[config.mk]
export PLATFORM = ihp-sg13g2
export DESIGN_NAME = shift_add_multiplier
export DESIGN_NICKNAME = d
export VERILOG_FILES = /design/src/rtl/mul_pkg.sv /design/src/rtl/mul_pp_adder.sv /design/src/rtl/shift_add_multiplier.sv
export SDC_FILE = /design/constraint.sdc
export NUM_CORES = 1
export LEC_CHECK = 0
export BUFFER_PORTS_ARGS = -buffer_cell sg13g2_buf_2
export CAP_MARGIN = 20
export CELL_PAD_IN_SITES_DETAIL_PLACEMENT = 1
export CELL_PAD_IN_SITES_GLOBAL_PLACEMENT = 2
export CORE_AREA = 18 18 91 94
export CTS_CLUSTER_SIZE = 8
export DETAILED_ROUTE_END_ITERATION = 10
export DIE_AREA = 0 0 109 112
export GPL_TIMING_DRIVEN = 0
export PLACE_DENSITY_LB_ADDON = 0.1
export SYNTH_ARGS = -nofsm -noshare
export SYNTH_HDL_FRONTEND = slang
export SYNTH_SLANG_ARGS = --single-unit
[constraint.sdc]
create_clock -name clk -period 1.3 [get_ports clk]
set_clock_uncertainty 0.05 [all_clocks]
set_input_delay 0 -clock clk [delete_from_list [all_inputs] [get_ports clk]]
set_output_delay 0 -clock clk [all_outputs]
set_load 0.03 [all_outputs]
[src/rtl/mul_pkg.sv]
// Shared types and defaults for the shift-add multiplier.
package mul_pkg;

  typedef enum logic [1:0] {S_IDLE, S_RUN, S_DONE} mul_state_t;

  localparam int MUL_DEFAULT_WIDTH = 4;

endpackage

[src/rtl/mul_pp_adder.sv]
// Combinational WIDTH-bit ripple-carry adder built from per-bit full-adder cells.
module mul_pp_adder #(
  parameter int WIDTH = 4
) (
  input  logic [WIDTH-1:0] x,
  input  logic [WIDTH-1:0] y,
  input  logic             cin,
  output logic [WIDTH-1:0] sum,
  output logic             cout
);

  logic [WIDTH:0] w_carry;

  assign w_carry[0] = cin;

  for (genvar i = 0; i < WIDTH; i++) begin : g_fa
    assign sum[i]         = x[i] ^ y[i] ^ w_carry[i];
    assign w_carry[i + 1] = (x[i] & y[i]) | (w_carry[i] & (x[i] ^ y[i]));
  end

  assign cout = w_carry[WIDTH];

endmodule

[src/rtl/shift_add_multiplier.sv]
// Sequential unsigned WIDTH x WIDTH shift-add multiplier with valid/ready on both sides.
// Define ZERO_BYPASS_EN to skip the RUN phase when either operand is zero.
module shift_add_multiplier
  import mul_pkg::*;
#(
  parameter int WIDTH = MUL_DEFAULT_WIDTH
) (
  input  logic                 clk,
  input  logic                 reset,
  input  logic                 in_valid,
  output logic                 in_ready,
  input  logic [WIDTH-1:0]     a,
  input  logic [WIDTH-1:0]     b,
  output logic                 out_valid,
  input  logic                 out_ready,
  output logic [2*WIDTH-1:0]   product
);

  localparam int unsigned CNT_W = (WIDTH > 1) ? $clog2(WIDTH) : 1;
  localparam int unsigned PW    = 2 * WIDTH;

  mul_state_t       r_state;
  mul_state_t       w_state_nxt;
  logic [CNT_W-1:0] r_count;
  logic [WIDTH-1:0] r_m;
  logic [PW-1:0]    r_p;
  logic             r_in_ready;
  logic             r_out_valid;

  logic             w_accept;
  logic             w_last;
  logic             w_zero_op;
  logic [WIDTH-1:0] w_addend;
  logic [WIDTH-1:0] w_sum;
  logic             w_cout;

  assign w_accept = in_valid && r_in_ready;
  assign w_last   = (r_count == CNT_W'(WIDTH - 1));
  assign w_addend = r_p[0] ? r_m : '0;

`ifdef ZERO_BYPASS_EN
  assign w_zero_op = (a == '0) || (b == '0);
`else
  assign w_zero_op = 1'b0;
`endif

  mul_pp_adder #(.WIDTH(WIDTH)) u_adder (
    .x    (r_p[PW-1:WIDTH]),
    .y    (w_addend),
    .cin  (1'b0),
    .sum  (w_sum),
    .cout (w_cout)
  );

  // Next-state decode
  always_comb begin
    w_state_nxt = r_state;
    case (r_state)
      S_IDLE:  if (w_accept) w_state_nxt = w_zero_op ? S_DONE : S_RUN;
      S_RUN:   if (w_last) w_state_nxt = S_DONE;
      S_DONE:  if (out_ready) w_state_nxt = S_IDLE;
      default: w_state_nxt = S_IDLE;
    endcase
  end

  // State and registered handshake outputs
  always_ff @(posedge clk) begin
    if (reset) begin
      r_state     <= S_IDLE;
      r_in_ready  <= 1'b1;
      r_out_valid <= 1'b0;
    end else begin
      r_state     <= w_state_nxt;
      r_in_ready  <= (w_state_nxt == S_IDLE);
      r_out_valid <= (w_state_nxt == S_DONE);
    end
  end

  // Datapath: carry-out of the adder shifts into the top bit of P
  always_ff @(posedge clk) begin
    if (reset) begin
      r_m     <= '0;
      r_p     <= '0;
      r_count <= '0;
    end else begin
      case (r_state)
        S_IDLE: begin
          if (w_accept) begin
            r_m     <= a;
            r_p     <= w_zero_op ? '0 : {{WIDTH{1'b0}}, b};
            r_count <= '0;
          end
        end
        S_RUN: begin
          r_p     <= {w_cout, w_sum, r_p[WIDTH-1:1]};
          r_count <= r_count + CNT_W'(1);
        end
        default: ;
      endcase
    end
  end

  assign in_ready  = r_in_ready;
  assign out_valid = r_out_valid;
  assign product   = r_p;

endmodule

# ---- After elaboration in Yosys (flattened, before gate mapping)
# Index checks and enable logic that the tools add are counted.
dict set report classes {
  add_sub_neg 1
  n_mux 9
  bitwise_logic 17
  n_eq_ne 5
  reduce_logical 6
}
# cell n
set ops {}
lappend ops {{$pmux W8 S2} 1}
lappend ops {{$mux W2} 4}
lappend ops {{$mux W8} 1}
lappend ops {{$and A1 B1 Y1} 7}
lappend ops {{$xor A1 B1 Y1} 7}
lappend ops {{$eq A2 B2 Y1 const B} 3}
lappend ops {{$pmux W2 S3} 1}
lappend ops {{$logic_not A2 Y1} 2}
lappend ops {{$mux W4} 1}
lappend ops {{$pmux W2 S2} 1}
lappend ops {{$reduce_and A2 Y1} 2}
lappend ops {{$or A1 B1 Y1} 3}
lappend ops {{$add A2 B1 Y2 const B} 1}
lappend ops {{$eq A2 B1 Y1 const B} 1}
lappend ops {{$ne A2 B2 Y1 const B} 1}
lappend ops {{$reduce_bool A2 Y1} 1}
lappend ops {{$logic_and A1 B1 Y1} 1}
dict set report totals {
  output_inout_bits 10
  ff_bits 18
}

# ---- Longest topological paths before layout
# Gate-level depths: netlist (run 1).
dict set report depth {
  word_depth 9
  depth_mapped 6
  ltp_nobuf 5
}

# ---- Hierarchy
# From an unflattened synthesis (run 1), not the netlist that was laid out.
dict set report hier_totals {
  hier_cells 104
  area_unflattened_um2 1734.4
}
# mod cells_per_inst area_each_um2 instances
set by_module_without_submodules {}
lappend by_module_without_submodules {shift_add_multiplier 82 1493.1 1}
lappend by_module_without_submodules {mul_pp_adder 22 241.3 1}

# ---- Worst setup path after synthesis (run 1)
# Ideal clock, no wire load.
dict set report synth_path {
  kind {register -> register}
  start {register r_p[5], in the netlist product[5]}
  end {register r_p[6], in the netlist product[6]}
  arrival_ns 0.901
  slack_ns 0.222
  path_stages_with_launch 6
  required_time_ns 1.124
  n_path_buf 0
  cell_sequence {dfrbpq_1 or2_1 a221oi_1 nor2_1 a221oi_1 nand3_1}
}
dict set report synth_via {
  elab_chain_len 7
}
# item line_no
set synth_rtl {}
lappend synth_rtl {{start, declared} shift_add_multiplier.sv:26} ;# logic [PW-1:0] r_p;
lappend synth_rtl {{start signal, assigned} shift_add_multiplier.sv:90} ;# r_p <= w_zero_op ? '0 : {{WIDTH{1'b0}}, b};
lappend synth_rtl {{start signal, assigned} shift_add_multiplier.sv:95} ;# r_p <= {w_cout, w_sum, r_p[WIDTH-1:1]};
lappend synth_rtl {{$xor A1 B1 Y1} mul_pp_adder.sv:18} ;# assign w_carry[i + 1] = (x[i] & y[i]) | (w_carry[i] & (x[i] ^ y[i]));
lappend synth_rtl {{$and A1 B1 Y1} mul_pp_adder.sv:18}
lappend synth_rtl {{$or A1 B1 Y1 *} mul_pp_adder.sv:18}
lappend synth_rtl {{$and A1 B1 Y1 *} mul_pp_adder.sv:18}
lappend synth_rtl {{$or A1 B1 Y1 *} mul_pp_adder.sv:18}
lappend synth_rtl {{$xor A1 B1 Y1 *} mul_pp_adder.sv:17} ;# assign sum[i] = x[i] ^ y[i] ^ w_carry[i];
lappend synth_rtl {{$pmux W8 S2 *} shift_add_multiplier.sv:86} ;# case (r_state)
# Mark *: on every way between the ends. The rest lies on a longest branch, timed or not.
# A chain may end at the register's enable or synchronous reset.

# ---- Worst setup path after layout (run 1)
# Same ends and word-level chain as after synthesis.

==> results of run 1 <==
## report_power, final
part | total (W) | internal (W) | switching [W]
logic | 0.000152 | 0.0000645 | 0.0000872
clock network | 0.000287 | 0.000148 | 0.000138
registers | 0.000764 | 0.000744 | 0.0000201
## flip-flops by register name, indices dropped and copies added, names as in the netlist
register and count:
in_ready 1, out_valid 1, product 8, r_count 2, r_m 4, r_state 1
## synth_stat cells
cell / n / share of area [%]
buf_1: 3 / 1.3
nand3_1: 5 / 2.6
a221oi_1: 2 / 1.7
nor2_1: 17 / 7.1
a21o_1: 1 / 0.74
nor2b_1: 1 / 0.53
and2_1: 4 / 2.1
buf_2: 1 / 0.53
or3_1: 1 / 0.74
nor3_1: 3 / 1.6
xnor2_1: 3 / 2.5
dfrbpq_1: 17 / 48
nand3b_1: 2 / 1.5
nand2b_1: 3 / 1.6
and3_1: 2 / 1.5
or2_1: 2 / 1.1
o21ai_1: 8 / 4.2
xor2_1: 1 / 0.84
a21oi_1: 12 / 6.3
a22oi_1: 2 / 1.3
mux2_1: 3 / 3.2
nor4_1: 1 / 0.63
nand2_1: 16 / 6.7
inv_1: 4 / 1.3
tiehi: 1 / 0.42
## stage by stage
stage | utilization, % | total power [W]
floorplan | - | 0.0008631
global placement | 38.90 | 0.0009115
detailed placement | 39.18 | 0.0009155
CTS | 42.45 | 0.001217
global route | 42.49 | 0.001263
finish | 42.49 | 0.001202
## worst paths after layout
kind | from | slack (ns) | endpoint
min | reset | 0.007 | product[2]
max reg2reg | product[5] | 0.17 | product[6]
min reg2reg | product[3] | 0.27 | product[3]
max | product[5] | 0.17 | product[6]
## final cells by class
| type | count | area share, % |
|---|---|---|
| Multi-Input combinational cell | 89 | 37.74 |
| Sequential cell | 17 | 37.65 |
| Timing Repair Buffer | 27 | 12.63 |
| Tie cell | 17 | 5.578 |
| Clock buffer | 5 | 3.281 |
| Buffer | 4 | 1.395 |
| Inverter | 4 | 0.9844 |
| Clock inverter | 3 | 0.7383 |
## layout by cell type (no fill, tap or decap)
cell type and instances:
and2_1 4, inv_1 7, or3_1 1, nand3_1 5
nor4_1 1, tiehi 17, mux2_1 3, or2_1 2
nor3_1 3, nor2_1 17, nand2_1 16, nor2b_1 1
a22oi_1 2, dlygate4sd3_1 5, xor2_1 1, and3_1 2
dfrbpq_1 17, nand3b_1 2, buf_1 4, o21ai_1 8
buf_2 22, a21o_1 1, a21oi_1 12, buf_4 5
a221oi_1 2, nand2b_1 3, xnor2_1 3
## logic make-up after synthesis
logic type                count (synthesis)  synth area share (%)
AOI/OAI and AO/OA                        25                 14.18
muxes                                     3                 3.151
xor gates and xnor gates                  4                 3.361
and+or+nand+nor                          57                 27.63
DFF                                      17                 48.22
buffers and inverters                     8                 3.046
other                                     1                0.4202
## layer usage
| layer | vias to the layer above | global-route usage, % |
|---|---|---|
| Metal1 | 485 | - |
| Metal3 | 7 | 6.725 |
| Metal5 | - | 0 |
| Metal4 | 0 | 0 |
| Metal2 | 399 | 12.65 |
## what timing repair did
action                     in CTS  in global routing
setup buffers                   0                  0
setup endpoints to repair       0                  1
hold buffers                    5                  0
hold endpoints to repair        5                  0
gates resized for setup         0                  1
## worst register-to-register path, stage by stage, from the launching register on
cell and delay, ns:
dfrbpq_1 0.23, or2_1 0.13, a221oi_1 0.22, nor2_1 0.12
a221oi_1 0.16, nand3_1 0.10
==> results.py, run 1 <==
metrics = {
    "status": {
        "status": "finished, final reports clean",
    },
    "cts": {
        "cts_tree": "done",
        "cts_sinks": 17,
        "clkLatencyLatePin_ns": 0.19,
        "max-clock-path-buffers": 2,
        "path_clk_slew_ns": 0.04,
        "htree_levels": 2,
        "root_buffer": "buf_4",
        "cts_buffers": 5,
    },
    "logic_synthesis": {
        "ys_types": 25,
        "ys.warnings.count": 1,
        "syn-cell-area_sq_mm": 0.001727,
        "synth-seq-cells": 17,
        "syn_area_per_cell_sq_um": 15.02,
        "syn_inst": 115,
        "yosysSeqAreaShare_pct": 48.22,
    },
    "detailed_routing": {
        "wl_metal2_mm": 2.115,
        "top_layer_used": "Metal4",
        "drtIter0Drc": 45,
        "num_vias": 891,
        "routedWlPerCell_microns": 22.55,
        "routed-wl-metal4_microns": 53,
        "drt-total-wl_mm": 3.744,
        "routed_via_density": 5.367,
        "drc": 0,
        "wl_metal3_mm": 1.574,
        "drtPass1Iterations": 4,
        "antenna_left": 0,
    },
    "sta": {
        "setup_violations": 0,
        "fin_crit_sh_pct": 87.07,
        "worst_slack_ns": 0.1680,
        "fin_tns_setup_ns": 0,
        "timing_hold_violations_final": 0,
        "worst_pin_slew_ns": 0.2381,
        "drv_fanout": 0,
        "clock.fmax_ghz": 0.8834,
        "final.min_clock_period_ns": 1.132,
        "rsz0062_at_grt": "no",
        "holdWs_ns": 0.006764,
        "slew_violations": 0,
        "worst_slew_margin_rel_pct": 90.50,
    },
    "final_layout": {
        "regArea_sq_um": 832.8,
        "fin_area_sq_mm": 0.002212,
        "layout.nets": 177,
        "n_antenna_cell": 0,
        "fill_cells": 378,
        "multiInputGateArea_sq_um": 834.6,
        "final_cells": 166,
        "drive_gt1_share_pct": 16.27,
        "area_delta_synth_final_pct": 28.05,
    },
    "placed_design": {
        "port_buffers": 20,
        "placed_area_sq_mm": 0.002039,
        "gp_congestion": 0.4717,
        "hpwl_mm": 2.824,
        "dp_worst_setup_slack_ns": 0.1306,
        "dp.cells": 153,
    },
    "setup_path": {
        "crit_cells": 5,
        "path_max_fanout": 7,
        "critical_path_class": "reg -> reg",
        "worstPathRequired_ns": 1.32,
        "r2r_cells": 5,
        "cp_slowest_stage_delay_ns": 0.23,
        "endpoint_kind": "register",
        "cp_slowest_cell": "dfrbpq_1",
        "cpMostUsedCell": "a221oi_1",
        "crit_family": "compound AO/OA/AOI/OAI gates",
        "worstPathCellList": "or2_1 > a221oi_1 > nor2_1 > a221oi_1 > nand3_1",
        "worstPathArrival_ns": 1.15,
        "startpoint_type": "register",
        "critPathBufInv": 0,
    },
    "global_route": {
        "grt_max_degree": 9,
        "grt_pass1_wl_mm": 6.069,
        "grt-ovfl-total": 0,
        "grt_usage_pct": 4.621,
        "grt_pass1_vias": 996,
        "grt_antenna_before_repair": 0,
    },
    "floorplan": {
        "dieArea_sq_mm": 0.01221,
        "fp-row-count": 19,
        "die_h_microns": 112,
        "taps": 0,
        "initial_core_util_pct": 33.18,
        "ios": 22,
        "dieWidth_microns": 109,
        "coreArea_sq_mm": 0.005206,
    },
    "run": {
        "max_cap_violations": 0,
    },
    "min_path": {
        "hold-path-cell-count": 2,
        "min_path_type": "in -> reg",
    },
    "power": {
        "vdd_drop_max_uv": 2854,
        "p_leak_nw": 182.2,
        "powerDensity_mw_per_mm2": 543.5,
    },
}
Power figures use the tool's default switching activity.
==> run 2, diff against run 1 <==
==> constraint.sdc (replaced) <==
create_clock -name clk -period 1.3 [get_ports clk]
set_clock_uncertainty 0.05 [all_clocks]
set_input_delay 0.325 -clock clk [delete_from_list [all_inputs] [get_ports clk]]
set_output_delay 0.325 -clock clk [all_outputs]
set_load 0.03 [all_outputs]
==> results.py, run 2 (same netlist as run 1, synthesis figures left out) <==
metrics = {
    "status": {
        "status": "finished, final reports clean",
    },
    "sta": {
        "final.min_clock_period_ns": 1.122,
        "timing_hold_violations_final": 0,
        "rsz0062_at_grt": "no",
        "worst_slew_margin_rel_pct": 90.72,
        "setup_violations": 0,
        "worst_pin_slew_ns": 0.2326,
        "fin_tns_setup_ns": 0,
        "slew_violations": 0,
        "fin_crit_sh_pct": 86.28,
        "clock.fmax_ghz": 0.8916,
        "drv_fanout": 0,
    },
    "cts": {
        "cts_setup_buffers": 0,
        "path_clk_slew_ns": 0.04,
        "clkLatencyLatePin_ns": 0.19,
        "cts_hold_buf": 0,
        "cts_sinks": 17,
        "htree_levels": 2,
        "root_buffer": "buf_4",
        "max-clock-path-buffers": 2,
        "cts_tree": "done",
        "cts_buffers": 5,
    },
    "power": {
        "vdd_drop_max_uv": 3073,
        "power.switching_w": 0.0002438,
        "pwr-share-seq_pct": 64.0,
        "powerDensity_mw_per_mm2": 559.9,
        "clkPwrFrac_pct": 24.0,
        "p_leak_nw": 186.1,
        "power_frac_comb_pct": 11.9,
        "switching_share_pct": 20.44,
        "cellInternalPower_w": 0.0009486,
    },
    "setup_path": {
        "endpoint_kind": "register",
        "cp_slowest_cell": "dfrbpq_1",
        "cp_slowest_stage_delay_ns": 0.23,
        "worstPathRequired_ns": 1.31,
        "startpoint": "out_valid",
        "cpMostUsedCell": "buf_2",
        "critical_path_class": "reg -> reg",
        "worstPathCellList": "nand2b_1 > buf_2 > buf_2 > nor2_1 > and2_1 > a22oi_1 > a21oi_1",
        "r2r-start": "out_valid",
        "worstPathArrival_ns": 1.13,
        "startpoint_type": "register",
        "path_max_fanout": 8,
    },
    "placed_design": {
        "gp_congestion": 0.4717,
        "port_buffers": 20,
        "hpwl_mm": 2.824,
        "placed_area_sq_mm": 0.002039,
    },
    "floorplan": {
        "dieWidth_microns": 109,
        "die_h_microns": 112,
        "ios": 22,
        "initial_core_util_pct": 33.18,
        "dieArea_sq_mm": 0.01221,
        "taps": 0,
        "fp-row-count": 19,
        "coreArea_sq_mm": 0.005206,
    },
    "detailed_routing": {
        "drc": 0,
        "drtPass1Iterations": 4,
        "antenna_left": 0,
        "num_vias": 875,
        "routed_via_density": 5.435,
        "drt-total-wl_mm": 3.707,
        "drtIter0Drc": 58,
        "routedWlPerCell_microns": 23.02,
    },
    "final_layout": {
        "fill_cells": 380,
        "largest_reg_flops": 8,
        "fin_area_sq_mm": 0.002130,
        "regArea_sq_um": 832.8,
        "layout_common_cells": "buf_2, nor2_1, dfrbpq_1, tiehi, nand2_1",
        "multiInputGateArea_sq_um": 834.6,
        "area_delta_synth_final_pct": 23.32,
        "layout_commonest_cell": "buf_2",
        "n_antenna_cell": 0,
        "drive_gt1_share_pct": 16.77,
        "layout.nets": 172,
    },
    "global_route": {
        "grt_usage_pct": 4.621,
        "grt_pass1_wl_mm": 6.026,
        "grt-ovfl-total": 0,
        "grt_max_degree": 9,
        "grt_antenna_before_repair": 0,
        "grt_pass1_vias": 971,
    },
    "min_path": {
        "hp-start": "a[0]",
        "min_path_type": "in -> reg",
    },
    "run": {
        "max_cap_violations": 0,
    },
}
-- run 2: cell types whose count changed in the layout (fill, tap and decap cells not counted) --
cell | before | now
dlygate4sd3_1 | 5 | 0
-- run 2: final cells by class --
type | instances | area share [%]
buffer | 4 | 1.448
timing repair buffer | 22 | 9.284
inverter | 4 | 1.022
clock buffer | 5 | 3.407
multi-input combinational | 89 | 39.18
clock inverter | 3 | 0.7666
sequential | 17 | 39.10
tie | 17 | 5.792
-- run 2: per-stage QoR --
step	power, W	hold slack [ns]	setup WS [ns]	util (%)	std cells
after detailed placement	0.0009155	0.2644	0.06329	39.18	153
after floorplan	0.0008631	0.2386	0.2224	-	131
after CTS	0.001208	0.2494	0.1149	40.89	161
after global routing	0.001255	0.2463	0.05344	40.92	161
after global placement	0.0009115	0.2554	0.03117	38.90	151
final	0.001193	0.2569	0.1784	40.92	161
-- run 2: timing repair --
action / 4_1_cts / 5_1_grt
setup endpoints to repair: 0 / 1
hold endpoints to repair: 0 / 0
resized for setup: 0 / 1
-- run 2: critical path, delay by kind of cell, from the launching register on --
family          cells  cell delay [ns]
simple gates        3             0.32
compound gates      2             0.17
buf+inv             2             0.23
flops               1             0.23
-- run 2: per-layer routing --
metal	GRT usage (%)	wire, microns
Metal2	12.69	2072
Metal3	6.696	1560
Metal4	0	74
Metal5	0	0
-- run 2: power by group through the flow --
stage | clock [W] | sequential [W] | combinational, W
2_1_floorplan | 0 | 0.000782 | 0.0000808
3_3_place_gp | 0 | 0.000771 | 0.000140
3_5_place_dp | 0 | 0.000773 | 0.000143
4_1_cts | 0.000299 | 0.000764 | 0.000145
5_1_grt | 0.000327 | 0.000767 | 0.000161
6_report | 0.000286 | 0.000764 | 0.000142
-- run 2: final timing paths --
kind | endpoint | depth (start not counted) | slack (ns)
min | r_m[0] | 3 | 0.26
min reg2reg | product[3] | 2 | 0.27
max reg2reg | product[7] | 7 | 0.18
max | product[7] | 7 | 0.18
==> run 3, diff against run 2 <==
--- a/config.mk
+++ b/config.mk
@@ -5,15 +5,16 @@
 export SDC_FILE = /design/constraint.sdc
 export NUM_CORES = 1
 export LEC_CHECK = 0
+export ABC_AREA = 1
 export BUFFER_PORTS_ARGS = -buffer_cell sg13g2_buf_2
 export CAP_MARGIN = 20
 export CELL_PAD_IN_SITES_DETAIL_PLACEMENT = 1
 export CELL_PAD_IN_SITES_GLOBAL_PLACEMENT = 2
-export CORE_AREA = 18 18 91 94
+export CORE_AREA = 18 18 90 93
 export CTS_CLUSTER_SIZE = 8
 export DETAILED_ROUTE_END_ITERATION = 10
-export DIE_AREA = 0 0 109 112
-export GPL_TIMING_DRIVEN = 0
+export DIE_AREA = 0 0 108 111
+export GPL_ROUTABILITY_DRIVEN = 0
 export PLACE_DENSITY_LB_ADDON = 0.1
 export SYNTH_ARGS = -nofsm -noshare
 export SYNTH_HDL_FRONTEND = slang
==> results.py, run 3 <==
metrics = {
    "cts": {
        "clkLatencyLatePin_ns": 0.19,
        "path_clk_slew_ns": 0.04,
        "cts_buffers": 5,
        "htree_levels": 2,
        "cts_tree": "done",
        "max-clock-path-buffers": 2,
        "cts_resized": 0,
        "cts_sinks": 17,
        "cts_setup_buffers": 0,
        "root_buffer": "buf_4",
        "cts_hold_buf": 0,
    },
    "power": {
        "p_leak_nw": 182.7,
        "vdd_drop_max_uv": 3437,
        "powerDensity_mw_per_mm2": 583.7,
    },
    "logic_synthesis": {
        "synthTopCellsByCount": "a21oi_1, dfrbpq_1, inv_1, o21ai_1, nand2_1",
        "synthTopCellsByArea": "dfrbpq_1, a21oi_1, o21ai_1, inv_1, nand2_1",
        "yosysTopAreaCell": "dfrbpq_1",
        "syn-cell-area_sq_mm": 0.001620,
        "synth_xor_area_share_pct": 0.8959,
        "synth_ff_type": "dfrbpq_1",
        "ys_types": 21,
        "syn_inst": 108,
        "yosysSeqAreaShare_pct": 51.40,
        "syn_area_per_cell_sq_um": 15.00,
        "synth_comb_area_leader": "compound AO/OA/AOI/OAI gates",
        "ys.warnings.count": 1,
        "synth.area.mux_share_pct": 0,
        "synth-seq-cells": 17,
        "synthSimpleGateAreaFrac_pct": 18.93,
        "synth_compound_area_share_pct": 20.38,
        "synth_top_area_share_pct": 51.40,
    },
    "sta": {
        "clock.fmax_ghz": 0.8895,
        "worst_slew_margin_rel_pct": 92.65,
        "drv_fanout": 0,
        "worst_slack_ns": 0.1758,
        "fin_crit_sh_pct": 86.48,
        "setup_violations": 0,
        "worst_pin_slew_ns": 0.1843,
        "rsz0062_at_grt": "no",
        "fin_tns_setup_ns": 0,
        "slew_violations": 0,
        "final.min_clock_period_ns": 1.124,
        "timing_hold_violations_final": 0,
    },
    "detailed_routing": {
        "drc": 0,
        "num_vias": 786,
        "antenna_left": 0,
        "drt-total-wl_mm": 3.193,
        "routedWlPerCell_microns": 20.21,
        "drtPass1Iterations": 4,
        "routed_via_density": 4.975,
        "drtIter0Drc": 15,
    },
    "placed_design": {
        "dp.cells": 150,
        "dp_worst_setup_slack_ns": 0.1310,
        "hpwl_mm": 2.540,
        "port_buffers": 21,
    },
    "setup_path": {
        "cp_slowest_cell": "dfrbpq_1",
        "r2r_cells": 9,
        "cp_slowest_stage_delay_ns": 0.24,
        "worstPathCellList": "buf_1 > nand3_1 > nor2b_1 > nand2_2 > nand2_2 > nand2_2 > nand2_2 > nand2_2 > a21oi_2",
        "critical_path_class": "reg -> reg",
        "endpoint_kind": "register",
        "cpMostUsedCell": "nand2_2",
        "startpoint_type": "register",
        "path_max_fanout": 7,
        "worstPathArrival_ns": 1.14,
        "worstPathRequired_ns": 1.32,
    },
    "floorplan": {
        "dieWidth_microns": 108,
        "coreArea_sq_mm": 0.005137,
        "taps": 0,
        "dieArea_sq_mm": 0.01199,
        "fp-row-count": 19,
        "die_h_microns": 111,
        "ios": 22,
        "initial_core_util_pct": 31.54,
    },
    "global_route": {
        "grt_pass1_wl_mm": 5.198,
        "grt_max_degree": 9,
        "grt_antenna_before_repair": 0,
        "grt_usage_pct": 4.074,
        "grt-ovfl-total": 0,
        "grt_pass1_vias": 877,
    },
    "final_layout": {
        "layout_commonest_cell": "buf_2",
        "largest_reg_flops": 8,
        "layout_common_cells": "buf_2, inv_1, a21oi_1, dfrbpq_1, tiehi",
        "fill_cells": 403,
        "area_delta_synth_final_pct": 25.64,
        "n_antenna_cell": 0,
        "drive_gt1_share_pct": 22.78,
        "layout.nets": 169,
        "final_cells": 158,
    },
    "min_path": {
        "min_path_type": "in -> reg",
        "hold-path-cell-count": 3,
    },
    "status": {
        "status": "finished, final reports clean",
    },
    "run": {
        "max_cap_violations": 0,
    },
}
## run 3: changes by cell type in the layout (fill, tap and decap cells not counted), sizes merged, moves of 4 or more
cell	change
a21oi	+6
and2	-4
inv	+12
nor2	-7
o21ai	+7
## run 3: kinds of logic (layout without fill, tap and decap cells)
group / count (synthesis) / in the layout
compound gates: 35 / 35
simple gates: 35 / 35
buf+inv: 19 / 53
flops: 17 / 17
other cells: 1 / 17
xor+xnor: 1 / 1
## run 3: final timing paths
kind,from,end,slack (ns)
min,a[1],r_m[1],0.25
max reg2reg,product[0],product[7],0.18
max,product[0],product[7],0.18
min reg2reg,r_count[1],r_count[1],0.25
## run 3: area by class of cell
class                   count  area (sq um)  area share [%]
multi-input cells          71         651.4           32.00
inverters                  16         88.91           4.367
clock buffers               5         72.58           3.565
repair buffers             29         250.4           12.30
clock inverters             3         16.33          0.8021
tie cells                  17         123.4           6.061
flip-flops and latches     17         832.8           40.91
## run 3: metal layers
| layer | share of wire (%) | GRT usage, % | wire length, microns | vias to the layer above |
|---|---|---|---|---|
| Metal4 | 0.81 | 0 | 26 | 0 |
| Metal2 | 57 | 11.08 | 1826 | 331 |
| Metal3 | 42 | 5.991 | 1340 | 4 |
| Metal5 | 0 | 0 | 0 | - |
| Metal1 | - | - | - | 451 |
## run 3: worst max-delay path, delay by kind of cell (launching register included)
family	cells	cell delay [ns]
AOI/OAI and AO/OA	1	0.06
buffers and inverters	1	0.13
DFF	1	0.24
and+or+nand+nor	7	0.54
## run 3: through the flow
stage / hold WS (ns) / power, W / area (sq um) / utilization, %
after global placement: 0.2302 / 0.0009141 / 1947 / 37.90
final: 0.2494 / 0.001188 / 2036 / 39.63
after floorplan: 0.2198 / 0.0008667 / 1736 / -
after detailed placement: 0.2421 / 0.0009167 / 1947 / 37.90
after CTS: 0.2426 / 0.001205 / 2036 / 39.63
after global routing: 0.2421 / 0.001249 / 2036 / 39.63
## run 3: power by group
group	total (W)	internal (W)	switching (W)
sequential	0.000769	0.000751	0.0000183
clock	0.000282	0.000148	0.000134
combinational	0.000137	0.0000470	0.0000897
total	0.00119	0.000946	0.000242
